[config.mk]
export PLATFORM = ihp-sg13g2
export DESIGN_NAME = run_pattern_tx
export DESIGN_NICKNAME = d
export VERILOG_FILES = /design/src/rtl/run_pattern_tx_pkg.sv /design/src/rtl/run_pattern_tx_load_down_counter.sv /design/src/rtl/run_pattern_tx.sv
export SDC_FILE = /design/constraint.sdc
export NUM_CORES = 1
export LEC_CHECK = 0
export BUFFER_PORTS_ARGS = -buffer_cell sg13g2_buf_2
export CAP_MARGIN = 20
export CORE_AREA = 20 20 83 86
export DETAILED_ROUTE_END_ITERATION = 8
export DIE_AREA = 0 0 103 106
export PLACE_DENSITY = 0.52
export SETUP_SLACK_MARGIN = 0.2
export SYNTH_ARGS = -nofsm -noshare
export SYNTH_HDL_FRONTEND = slang
export SYNTH_SLANG_ARGS = --single-unit
[constraint.sdc]
create_clock -name clk -period 1.3 [get_ports clk]
set_clock_uncertainty 0.05 [all_clocks]
set_input_delay 0.26 -clock clk [delete_from_list [all_inputs] [get_ports clk]]
set_output_delay 0.26 -clock clk [all_outputs]
set_load 0.005 [all_outputs]
[src/rtl/run_pattern_tx_pkg.sv]
`default_nettype none
// +----------------------------------------------------------------------+
// | run_pattern_tx_pkg : state encodings, field-width defaults, state type |
// | Revision 1.0                                                          |
// +----------------------------------------------------------------------+
package run_pattern_tx_pkg;

  localparam int LEN_W_DEF = 4;
  localparam int REP_W_DEF = 3;

  // Plain vector type so the illegal 2'b11 encoding stays representable
  typedef logic [1:0] state_t;

  localparam state_t c_IDLE = 2'b00;
  localparam state_t c_RUN  = 2'b01;
  localparam state_t c_TERM = 2'b10;

endpackage
`default_nettype wire

[src/rtl/run_pattern_tx_load_down_counter.sv]
`default_nettype none
// +----------------------------------------------------------------------+
// | load_down_counter : loadable down counter that saturates at zero      |
// | Revision 1.0                                                          |
// +----------------------------------------------------------------------+
module load_down_counter #(
  parameter int WIDTH = 4
) (
  input  logic             clk,
  input  logic             rst,
  input  logic             load,
  input  logic [WIDTH-1:0] load_val,
  input  logic             dec,
  output logic [WIDTH-1:0] count,
  output logic             is_one,
  output logic             is_zero
);

  logic [WIDTH-1:0] r_count;

  always_ff @(posedge clk) begin
    if (!rst) begin
      r_count <= '0;
    end else if (load) begin
      r_count <= load_val;
    end else if (dec && (r_count != '0)) begin
      r_count <= r_count - WIDTH'(1);
    end
  end

  assign count   = r_count;
  assign is_one  = (r_count == WIDTH'(1));
  assign is_zero = (r_count == '0);

endmodule
`default_nettype wire

[src/rtl/run_pattern_tx.sv]
`default_nettype none
// +----------------------------------------------------------------------+
// | run_pattern_tx : serial (repeat_count+1) x (run_len ones + one zero)  |
// | burst pattern generator. Revision 1.0                                 |
// +----------------------------------------------------------------------+
module run_pattern_tx
  import run_pattern_tx_pkg::*;
#(
  parameter int LEN_W = LEN_W_DEF,
  parameter int REP_W = REP_W_DEF
) (
  input  logic             clk,
  input  logic             rst,
  input  logic             start_valid,
  input  logic [LEN_W-1:0] run_len,
  input  logic [REP_W-1:0] repeat_count,
  output logic             start_ready,
  output logic             out,
  output logic             busy,
  output logic             done,
  output logic [1:0]       out_state
);

  state_t           r_state;
  state_t           w_next;
  logic [LEN_W-1:0] r_len;
  logic [LEN_W-1:0] w_bit_cnt;
  logic [LEN_W-1:0] w_bit_val;
  logic [REP_W-1:0] w_burst_cnt;
  logic             w_bit_one, w_bit_zero, w_burst_one, w_burst_zero;
  logic             w_handshake, w_bit_load, w_bit_dec, w_burst_dec;
  logic             w_unused;

  assign w_handshake = (r_state == c_IDLE) && start_valid;
  // Bit counter reloads on handshake and at every non-final terminator
  assign w_bit_load  = w_handshake || ((r_state == c_TERM) && !w_burst_zero);
  assign w_bit_val   = w_handshake ? run_len : r_len;
  assign w_bit_dec   = (r_state == c_RUN) && !w_bit_one && !w_bit_zero;
  assign w_burst_dec = (r_state == c_TERM) && !w_burst_zero;

  load_down_counter #(.WIDTH(LEN_W)) u_bit_cnt (
    .clk      (clk),
    .rst      (rst),
    .load     (w_bit_load),
    .load_val (w_bit_val),
    .dec      (w_bit_dec),
    .count    (w_bit_cnt),
    .is_one   (w_bit_one),
    .is_zero  (w_bit_zero)
  );

  load_down_counter #(.WIDTH(REP_W)) u_burst_cnt (
    .clk      (clk),
    .rst      (rst),
    .load     (w_handshake),
    .load_val (repeat_count),
    .dec      (w_burst_dec),
    .count    (w_burst_cnt),
    .is_one   (w_burst_one),
    .is_zero  (w_burst_zero)
  );

  // Counter outputs this block has no use for
  assign w_unused = ^{w_bit_cnt, w_burst_cnt, w_burst_one};

  always_comb begin
    w_next = c_IDLE;
    case (r_state)
      c_IDLE: begin
        if (start_valid) w_next = (run_len != '0) ? c_RUN : c_TERM;
        else             w_next = c_IDLE;
      end
      c_RUN: begin
        w_next = (w_bit_one || w_bit_zero) ? c_TERM : c_RUN;
      end
      c_TERM: begin
        if (w_burst_zero)     w_next = c_IDLE;
        else if (r_len != '0) w_next = c_RUN;
        else                  w_next = c_TERM;
      end
      default: w_next = c_IDLE;
    endcase
  end

  always_ff @(posedge clk) begin
    if (!rst) begin
      r_state <= c_IDLE;
      r_len   <= '0;
    end else begin
      r_state <= w_next;
      if (w_handshake) r_len <= run_len;
    end
  end

  assign start_ready = (r_state == c_IDLE);
  assign out         = (r_state == c_RUN);
  assign busy        = (r_state == c_RUN) || (r_state == c_TERM);
  assign done        = (r_state == c_TERM) && w_burst_zero;
  assign out_state   = r_state;

endmodule
`default_nettype wire
After elaboration in Yosys (flattened, before gate mapping):

Cells that the tools add are included.

* bits in registers: 13
* input bits: 10

* add/subtract/negate cells: 2
* eq/ne operators: 3
* multiplexer cells: 11
* reductions and logical operators: 22

Operators by type and width (count)
* $mux W4: 3
* $reduce_bool A4 Y1: 3
* $mux W2: 5
* $logic_and A1 B1 Y1: 7
* $mux W3: 2
* $pmux W2 S3: 1
* $eq A4 B1 Y1 const B: 1
* $logic_not A4 Y1: 1
* $reduce_bool A2 Y1: 2
* $sub A4 B1 Y4 const B: 1
* $logic_not A1 Y1: 3
* $logic_not A3 Y1: 1
* $logic_or A1 B1 Y1: 3
* $reduce_bool A3 Y1: 1
* $sub A3 B1 Y3 const B: 1
* $eq A2 B1 Y1 const B: 1
* $eq A2 B2 Y1 const B: 1
* $logic_not A2 Y1: 1

Logic depth before layout (Yosys ltp):

Gate-level depths: netlist of run 1.

* depth after elaboration: 7
* mapped depth: 6

Modules after synthesis:

Synthesis of run 1 repeated with hierarchy kept, for this count alone.

* cells, all modules: 93
* area, all modules: 1400.7 µm²

Modules (own cells, without submodules)
* run_pattern_tx: instances 1, cells each 38, area an instance 620.5 µm², seq. area each 293.9 µm²
* load_down_counter (u_bit_cnt): instances 1, cells each 31, area an instance 453.6 µm², seq. area each 196.0 µm²
* load_down_counter (u_burst_cnt): instances 1, cells each 24, area an instance 326.6 µm², seq. area each 147.0 µm²

Worst setup path before layout of run 1:

Ideal clock, no wire load.

* kind: input to register
* from: in start_valid
* to: reg u_bit_cnt.r_count[0], in the netlist u_bit_cnt.count[0]
* setup time: 0.125 ns
* arrival time: 0.811 ns
* path slack: 0.314 ns
* stages on the path: 6
* cell sequence: nor2b_2 and2_2 buf_8 mux2_1 o21ai_1 a21oi_1

* word-level cells in the longest chain between the ends: 3
* elaborated cells between the ends (all ways): 5
* those cells by class: mux (2); reduce/logical (3)

Ends and longest elaborated chain
* start, declared: line run_pattern_tx.sv:14 `input logic start_valid,`
* $logic_and A1 B1 Y1 (*): line run_pattern_tx.sv:34 `assign w_handshake = (r_state == c_IDLE) && start_valid;`
* $mux W4 / $logic_or A1 B1 Y1 (equally long branches)
* $mux W4 / $reduce_bool A2 Y1 (equally long branches)
* end signal, assigned: line run_pattern_tx_load_down_counter.sv:25 `r_count <= load_val;`
* end signal, assigned: line run_pattern_tx_load_down_counter.sv:27 `r_count <= r_count - WIDTH'(1);`
* end, declared: line run_pattern_tx_load_down_counter.sv:19 `logic [WIDTH-1:0] r_count;`

Mark *: on every way between the ends. The rest lies on a longest branch, timed or not.
A chain may end at the register's enable or synchronous reset.

Worst setup path after layout of run 1:

* from: reg r_state[1], in the netlist out_state[1]
* to: out done

* word-level cells in the longest chain between the ends: 2

Ends and longest elaborated chain
* start, declared: line run_pattern_tx.sv:24 `state_t r_state;`
* start signal, assigned: line run_pattern_tx.sv:87 `r_state <= c_IDLE;`
* start signal, assigned: line run_pattern_tx.sv:90 `r_state <= w_next;`
* $eq A2 B2 Y1: line run_pattern_tx.sv:98 `assign done = (r_state == c_TERM) && w_burst_zero;`
* $logic_and A1 B1 Y1: line run_pattern_tx.sv:98
* end, declared: line run_pattern_tx.sv:20 `output logic done,`

Every way passes these cells.

==> out/results.txt, run 1 <==
Root Driver: buf_2
Routed Wire Length: 2850 µm
Synth area leaders: dfrbpq_1 (45%), o21ai_1 (7.6%), a21oi_1 (5.1%), mux2_1 (5.1%), a221oi_1 (4.1%)
FF+latch count, synth: 13
pwr dens: 566 mW/mm²
Clock Path Buffers: 2
switch share: 23.6%
GR peak layer: Metal2
fin worst setup slack: 0.261 ns
clock-pin transition on the worst setup and hold timing paths: 0.08 ns
Final Hold Vio Count: 0
CTS tree: done
core area: 0.00377 mm²
sw power: 0.235 mW
Max FO, Critical Path: 5
Worst EP arrival: 0.73 ns
Nets: 145
Detail Placement HPWL: 2170 µm
Global Route Metal3 Usage: 6.25%
setup TNS: 0 ns
# fillers: 251
overall routing resource usage: 3.67%
area share of the largest cell type after synthesis: 44.7%
# Taps: 0
Metal4 Use GR: 0%
Hold WC Path Type: input port to register
vias per cell: 5.57
Starting Density: 37.7%
Ys Warns: 1
DP Worst Slack: 0.206 ns
clock power share: 13.1%
Rel. slew slack: 93.3%
Clock Sinks: 13
Metal2 Use GR: 8.78%
CP delay by family, top: flip-flops
required time worst endpoint: 0.99 ns
Vias: 747
post-route minimum period: 1.04 ns
total power: 0.997 mW
row count: 16
run status: complete, no violations
height of the die: 106 µm
largest net degree at the start of global routing: 9
path type of the worst setup path: register to output port
Yosys cell types: 26
Critical Path Max Stage Delay: 0.22 ns
commonest non-fill, non-tap cell in the layout: buf_2
maximum vdd drop: 0.00667 V
syn avg cell area: 15.8 µm²
Die X: 103 µm
I/O Buffers: 15
DRT Pass-1 Iters: 4
first-pass GRT wire length: 4410 µm
cts hold-fix bufs: 0
endpoint type of the worst setup path: output port
GP Congestion: 0.499
Setup crit start kind: register
P&R area growth vs syn: 23.6%
number of H-tree levels: 1
Pleak: 129 nW
ANT nets after route: 0
Achievable Freq: 962 MHz
Final Cycle Share: 80.0%
max-fanout violation count: 0
drt drc: 0
setup violators final: 0
Die ar.: 0.0109 mm²
largest area contributor in the netlist: dfrbpq_1
CTS buffer count: 3
vias in the first global route: 732
clock latency on the worst-skew pair: 0.17 ns
Slew @ Worst Pin: 0.169 ns
wire per inst: 21.3 µm
ANT cells: 0
gr ovfl total: 0
slowest CP cell: dfrbpq_2
1st-iter DRT viols: 36
worst path cell trace: buf_1, nand2_2, nor2b_1, buf_2
RSZ-0062 raised after global routing: true
Cells after Synth: 90
WP buf/inv: 2
fin. max-slew vios: 0
IO Pins: 16
combinational share of power: 23.8%
Fin Hold WS: 0.207 ns
share of post-route cells with drive strength above 1: 20.1%
initial antenna violation count: 0
Max-Cap Viols: 0
Mapped Area: 0.00142 mm²
Internal Pwr Total: 0.762 mW
most frequent cells in the layout: buf_2 (18), buf_1 (15), tiehi (13)
Flop pwr share: 63.1%
post-synthesis sequential area ratio: 44.7%
state kept, by name (all words and copies together), names as in the netlist:
name	flops
out_state	2
u_burst_cnt.count	3
r_len	4
u_bit_cnt.count	4
worst register-to-register path, stage by stage (launching register included):
cell      delay [ns]
dfrbpq_2        0.22
buf_1           0.09
nor2b_2         0.06
and2_2          0.14
buf_1           0.15
a221oi_1        0.11
nor2b_1         0.08
synthesized netlist by cell type (all sizes together):
cell	n
a21o	1
a21oi	8
a221oi	4
a22oi	1
and2	6
and4	1
buf	2
dfrbpq	13
inv	5
mux2	4
nand2	5
nand2b	5
nor2	8
nor2b	6
nor3	3
nor4	2
o21ai	12
or4	2
tiehi	1
xnor2	1
metrics by stage:
step	area [µm²]	instances	util, %
3_3_place_gp	1630	118	43.2
2_1_floorplan	1510	102	-
5_1_grt	1760	134	46.6
4_1_cts	1680	124	44.6
3_5_place_dp	1630	118	43.2
6_report	1760	134	46.6
final cells by class:
| type | count | area (µm²) | share of cell area, % |
|---|---|---|---|
| tie cells | 13 | 94.3 | 5.36 |
| inverters | 5 | 34.5 | 1.96 |
| repair buffers | 30 | 245 | 13.9 |
| clock inverters | 1 | 5.44 | 0.309 |
| multi-input cells | 69 | 713 | 40.5 |
| clock buffers | 3 | 27.2 | 1.55 |
| flip-flops and latches | 13 | 640 | 36.4 |
layer usage:
| layer | wire length [µm] | vias up |
|---|---|---|
| Metal5 | 0 | - |
| Metal4 | 40 | 0 |
| Metal3 | 1420 | 10 |
| Metal2 | 1400 | 331 |
| Metal1 | - | 406 |
final timing paths:
check	slack (ns)	cells past startpoint	startpoint	end
worst max-delay path	0.26	4	out_state[1]$_SDFF_PN0_	done
worst min-delay path	0.21	3	repeat_count[2]	u_burst_cnt.count[2]$_SDFFE_PN0P_
worst max register to register	0.27	6	out_state[1]$_SDFF_PN0_	out_state[0]$_SDFF_PN0_
worst min register to register	0.31	2	u_burst_cnt.count[2]$_SDFFE_PN0P_	u_burst_cnt.count[2]$_SDFFE_PN0P_
cell families (layout without fill, tap and decap cells):
logic type / Yosys count / in the layout / synth area share (%)
simple gates: 38 / 38 / 25.2
compound gates: 26 / 26 / 18.5
flops: 13 / 13 / 44.7
buf+inv: 7 / 39 / 4.97
mux: 4 / 4 / 5.10
other cells: 1 / 13 / 0.510
xor+xnor: 1 / 1 / 1.02
power by group through the flow:
stage	clock network (mW)	registers, mW	logic [mW]
5_1_grt	0.153	0.632	0.262
4_1_cts	0.136	0.632	0.216
6_report	0.130	0.629	0.238
3_3_place_gp	0	0.642	0.209
2_1_floorplan	0	0.632	0.157
3_5_place_dp	0	0.643	0.209
timing repair:
action                                  4_1_cts  5_1_grt
endpoints found under the setup margin        4        6
endpoints found under the hold margin         0        0
pin swaps                                     1        1
resized for setup                             2        2
setup buffers                                 2       10
Power figures use the tool's default switching activity.
==> inputs of run 2 (changes only) <==
==> constraint.sdc (replaced) <==
create_clock -name clk -period 1.1 [get_ports clk]
set_clock_uncertainty 0.05 [all_clocks]
set_input_delay 0.22 -clock clk [delete_from_list [all_inputs] [get_ports clk]]
set_output_delay 0.22 -clock clk [all_outputs]
set_load 0.005 [all_outputs]
==> out/results.txt, run 2 (synthesized netlist as in run 1, its figures left out) <==
Vias: 798 (+6.8%)
vias in the first global route: 785 (+7.2%)
fin. max-slew vios: 0 (unchanged)
WP buf/inv: 4 (+2)
vias per cell: 5.39 (-3.3%)
R2R Setup Slk: 0.05 ns (-0.22 ns)
Die ar.: 0.0109 mm² (unchanged)
1st-iter DRT viols: 21 (-42%)
row count: 16 (unchanged)
clock-pin transition on the worst setup and hold timing paths: 0.08 ns (about the same)
Area after DPL: 0.00164 mm² (+0.67%)
Worst EP arrival: 1.07 ns (+0.34 ns)
CTS tree: done
Final Cycle Share: 95.1%
run status: complete, no violations
Die X: 103 µm (unchanged)
Starting Density: 37.7% (unchanged)
max-fanout violation count: 0 (unchanged)
Clock Sinks: 13 (unchanged)
worst path cell trace: buf_8, nand2_2, buf_1, buf_1, buf_2, nor2_2, a221oi_1, nor2b_1
largest net degree at the start of global routing: 9 (unchanged)
Most common cell on crit path: buf_1
Nets: 159 (+9.7%)
gr ovfl total: 0 (unchanged)
cell area after layout: 0.00199 mm² (+13%)
endpoint type of the worst setup path: register
maximum vdd drop: 0.00467 V (-30%)
number of H-tree levels: 1 (unchanged)
first-pass GRT wire length: 4680 µm (+6.2%)
# Taps: 0 (unchanged)
Pleak: 121 nW (-6.2%)
I/O Buffers: 15 (unchanged)
Setup crit start kind: register
overall routing resource usage: 4.01% (+0.34 points)
CP delay by family, top: buffers and inverters
required time worst endpoint: 1.12 ns (+0.13 ns)
CTS buffer count: 3 (unchanged)
Rel. slew slack: 92.2% (-1.1 points)
RSZ-0062 raised after global routing: true
DRT Pass-1 Iters: 4 (unchanged)
Slew @ Worst Pin: 0.196 ns (+0.0267 ns)
IO Pins: 16 (unchanged)
ANT cells: 0 (unchanged)
Root Driver: buf_2
Critical Path Max Stage Delay: 0.24 ns (+0.02 ns)
initial antenna violation count: 0 (unchanged)
P&R area growth vs syn: 39.7%
Max FO, Critical Path: 6 (+1)
Routed Wire Length: 3110 µm (+9.1%)
Max-Cap Viols: 0 (unchanged)
core area: 0.00377 mm² (unchanged)
setup violators final: 0 (unchanged)
slowest CP cell: dfrbpq_2
post-route minimum period: 1.05 ns
cts hold-fix bufs: 0 (unchanged)
total power: 1.27 mW (+28%)
most frequent cells in the layout: buf_2 (23), buf_1 (19), tiehi (13)
Hold WC Path Type: input port to register
height of the die: 106 µm (unchanged)
pwr dens: 640 mW/mm² (+13%)
wire per inst: 21.0 µm (-1.2%)
share of post-route cells with drive strength above 1: 31.8% (+12 points)
Achievable Freq: 956 MHz
Detail Placement HPWL: 2110 µm (-2.4%)
path type of the worst setup path: register to register
commonest non-fill, non-tap cell in the layout: buf_2
Final Hold Vio Count: 0 (unchanged)
ANT nets after route: 0 (unchanged)
Clock Path Buffers: 2 (unchanged)
fin worst setup slack: 0.0542 ns (-0.206 ns)
GP Congestion: 0.490 (-1.7%)
clock latency on the worst-skew pair: 0.18 ns (about the same)
drt drc: 0 (unchanged)
DP Worst Slack: -0.000518 ns (-0.207 ns)
-- run 2: timing repair --
action                     CTS  global route
setup buffers               18             7
pin swaps                    5             4
gates resized for setup     15            11
setup endpoints to repair   16            19
-- run 2: routing by layer --
metal / vias up / routed length, µm / track usage, %
Metal3: 19 / 1420 / 6.42
Metal4: 0 / 86 / 0
Metal1: 433 / - / -
Metal2: 346 / 1600 / 10.2
Metal5: - / 0 / 0
-- run 2: power breakdown --
group	switching (mW)	internal (mW)	total, mW
Sequential	0.0360	0.707	0.743
Combinational	0.171	0.201	0.371
Clock	0.102	0.0578	0.160
Total	0.309	0.965	1.27
-- run 2: path summary, 6_finish.rpt --
path	start	end	cells after the start
setup / recovery	out_state[1]$_SDFF_PN0_	out_state[0]$_SDFF_PN0_	8
hold / removal	repeat_count[1]	u_burst_cnt.count[1]$_SDFFE_PN0P_	3
setup reg to reg	out_state[1]$_SDFF_PN0_	out_state[0]$_SDFF_PN0_	8
hold reg to reg	u_burst_cnt.count[2]$_SDFFE_PN0P_	u_burst_cnt.count[2]$_SDFFE_PN0P_	2
-- run 2: worst reg2reg max path: cells and delay by family, from the launching register on --
family	cells	stage delay, ns
AOI/OAI and AO/OA	1	0.20
buffers and inverters	4	0.30
and+or+nand+nor	3	0.15
DFF	1	0.24
-- run 2: cell type report --
| class | instances | area (µm²) |
|---|---|---|
| clock inverter | 1 | 5.44 |
| sequential | 13 | 644 |
| timing repair buffer | 44 | 437 |
| multi-input combinational | 69 | 748 |
| tie | 13 | 94.3 |
| inverter | 5 | 34.5 |
| clock buffer | 3 | 27.2 |
| fill | 232 | 1780 |
-- run 2: through the flow --
step           hold WS (ns)  util, %  std cells   TNS [ns]
2_1_floorplan         0.248        -        102          0
3_3_place_gp          0.275     43.5        119          0
3_5_place_dp          0.271     43.5        119  -0.000518
4_1_cts               0.151     49.8        141          0
5_1_grt               0.136     52.7        148          0
6_report              0.158     52.7        148          0
==> inputs of run 3 (changes only) <==
--- a/config.mk
+++ b/config.mk
@@ -11,7 +11,7 @@
 export DETAILED_ROUTE_END_ITERATION = 8
 export DIE_AREA = 0 0 103 106
 export PLACE_DENSITY = 0.52
-export SETUP_SLACK_MARGIN = 0.2
+export SETUP_SLACK_MARGIN = 0.3
 export SYNTH_ARGS = -nofsm -noshare
 export SYNTH_HDL_FRONTEND = slang
 export SYNTH_SLANG_ARGS = --single-unit
==> out/results.txt, run 3 (synthesized netlist as in run 1, its figures left out) <==
run status: complete, no violations
Starting Density: 37.7% (unchanged)
Vias: 762 (-4.5%)
Rel. slew slack: 92.5% (+0.27 points)
wire per inst: 21.1 µm (+0.12%)
path type of the worst setup path: register to register
ANT cells: 0 (unchanged)
height of the die: 106 µm (unchanged)
drt drc: 0 (unchanged)
number of H-tree levels: 1 (unchanged)
# fillers: 238 (+2.6%)
Fin Hold WS: 0.151 ns (-0.00652 ns)
Die ar.: 0.0109 mm² (unchanged)
maximum vdd drop: 0.00526 V (+13%)
Area after DPL: 0.00164 mm² (unchanged)
cts hold-fix bufs: 0 (unchanged)
pwr dens: 656 mW/mm² (+2.5%)
RSZ-0062 raised after global routing: true
total power: 1.23 mW (-3.4%)
Metal2 Wirelength: 1360 µm (-15%)
DP Worst Slack: 0.0347 ns (+0.0352 ns)
gr ovfl total: 0 (unchanged)
Final Cycle Share: 95.7% (+0.67 points)
Max FO, Critical Path: 5 (-1)
P&R area growth vs syn: 31.7%
clock latency on the worst-skew pair: 0.18 ns (about the same)
Detail Placement HPWL: 2180 µm (+3.1%)
overall routing resource usage: 3.87% (-0.13 points)
commonest non-fill, non-tap cell in the layout: buf_2
I/O Buffers: 15 (unchanged)
worst min-delay path endpoint: u_burst_cnt.count[2]$_SDFFE_PN0P_
Internal Pwr Total: 0.939 mW (-2.7%)
Nets: 147 (-7.5%)
most frequent cells in the layout: buf_2 (18), tiehi (13), o21ai_1 (12), buf_1 (12), dfrbpq_1 (9)
Slew @ Worst Pin: 0.189 ns (-0.00677 ns)
Setup crit start kind: register
vias per cell: 5.60 (+3.9%)
switch share: 23.7% (-0.53 points)
hold path cells: 3 (unchanged)
1st-iter DRT viols: 27 (+29%)
CTS buffer count: 3 (unchanged)
initial antenna violation count: 0 (unchanged)
Register Area: 644 µm² (unchanged)
first-pass GRT wire length: 4530 µm (-3.2%)
combinational share of power: 26.4% (-2.7 points)
R2R Setup Slk: 0.05 ns (about the same)
cell area after layout: 0.00188 mm² (-5.7%)
row count: 16 (unchanged)
Pleak: 126 nW (+4.5%)
endpoint type of the worst setup path: register
FF-to-FF End: r_len[2]$_SDFF_PN0_
# Taps: 0 (unchanged)
largest net degree at the start of global routing: 9 (unchanged)
R2R cell count: 7 (-1)
post-route minimum period: 1.05 ns (+0.00733 ns)
Root Driver: buf_2
Achievable Freq: 950 MHz (-0.70%)
non-filler cells in the finished layout: 136 (-8.1%)
required time worst endpoint: 1.14 ns (+0.02 ns)
uppermost layer routed: Metal4
Hold Crit Start: repeat_count[2]
Hold WC Path Type: input port to register
Max-Cap Viols: 0 (unchanged)
WL Metal3: 1380 µm (-2.8%)
DRT Pass-1 Iters: 4 (unchanged)
share of post-route cells with drive strength above 1: 29.4% (-2.3 points)
setup violators final: 0 (unchanged)
Metal4 routed WL: 118 µm (+37%)
IO Pins: 16 (unchanged)
vias in the first global route: 775 (-1.3%)
sw power: 0.292 mW (-5.5%)
CTS tree: done
Clock Path Buffers: 2 (unchanged)
Clock Sinks: 13 (unchanged)
multi-input logic area: 735 µm² (-1.7%)
placed cells: 118 (-0.84%)
clock power share: 13.1% (+0.5 points)
core area: 0.00377 mm² (unchanged)
GP Congestion: 0.498 (+1.6%)
Final Hold Vio Count: 0 (unchanged)
clock-pin transition on the worst setup and hold timing paths: 0.09 ns (about the same)
fin worst setup slack: 0.0469 ns (-0.00733 ns)
Routed Wire Length: 2860 µm (-8.0%)
Flop pwr share: 60.5% (+2.2 points)
fin. max-slew vios: 0 (unchanged)
FF-to-FF Start: out_state[1]$_SDFF_PN0_
max-fanout violation count: 0 (unchanged)
ANT nets after route: 0 (unchanged)
Die X: 103 µm (unchanged)
Worst EP arrival: 1.09 ns (+0.02 ns)
## run 3: cell types whose count changed in the layout (fill, tap and decap cells not counted), sizes merged
cell / before / now
buf: 47 / 35
## run 3: metal layers
layer	vias to the layer above	GRT usage, %
Metal3	18	6.32
Metal5	-	0
Metal1	407	-
Metal4	0	0
Metal2	337	9.66
## run 3: how the worst max path moves through the flow
| stage | start | endpoint | slack (ns) | depth (start not counted) |
|---|---|---|---|---|
| after floorplan | start_valid | u_bit_cnt.count[0]$_SDFFE_PN0P_ | 0.16 | 6 |
| after global placement | start_valid | u_bit_cnt.count[3]$_SDFFE_PN0P_ | 0.02 | 6 |
| after detailed placement | start_valid | u_bit_cnt.count[3]$_SDFFE_PN0P_ | 0.03 | 6 |
| after CTS | out_state[1]$_SDFF_PN0_ | u_bit_cnt.count[3]$_SDFFE_PN0P_ | 0.08 | 6 |
| after global routing | out_state[1]$_SDFF_PN0_ | u_bit_cnt.count[3]$_SDFFE_PN0P_ | -0.001 | 6 |
| final | out_state[1]$_SDFF_PN0_ | r_len[2]$_SDFF_PN0_ | 0.05 | 7 |
## run 3: through the flow
| stage | TNS, ns | utilization [%] |
|---|---|---|
| 2_1_floorplan | 0 | - |
| 3_3_place_gp | 0 | 43.5 |
| 3_5_place_dp | 0 | 43.5 |
| 4_1_cts | 0 | 47.6 |
| 5_1_grt | -0.00149 | 49.7 |
| 6_report | 0 | 49.7 |
## run 3: worst max-delay path: stages (launching register included)
cell      delay [ns]
dfrbpq_2        0.23
buf_8           0.08
nor2b_2         0.05
and2_2          0.14
buf_1           0.09
mux2_1          0.17
buf_1           0.08
and2_1          0.07
## run 3: layout make-up
class / count / area share, %
Multi-Input combinational cell: 69 / 39.2
Clock inverter: 1 / 0.290
Timing Repair Buffer: 32 / 17.7
Sequential cell: 13 / 34.3
Tie cell: 13 / 5.03
Clock buffer: 3 / 1.45
Inverter: 5 / 2.03
## run 3: power groups by stage
stage / clock (mW) / sequential, mW / combinational (mW)
CTS: 0.166 / 0.743 / 0.299
global placement: 0 / 0.761 / 0.251
detailed placement: 0 / 0.761 / 0.251
global route: 0.189 / 0.749 / 0.361
finish: 0.161 / 0.745 / 0.325
floorplan: 0 / 0.749 / 0.192
## run 3: repair_timing
| item | 4_1_cts | 5_1_grt |
|---|---|---|
| setup buffers | 10 | 4 |
| setup endpoints to repair | 19 | 19 |
| resized for setup | 10 | 8 |
| cloned | 0 | 0 |
| pin swaps | 4 | 2 |
| endpoints found under the hold margin | 0 | 0 |
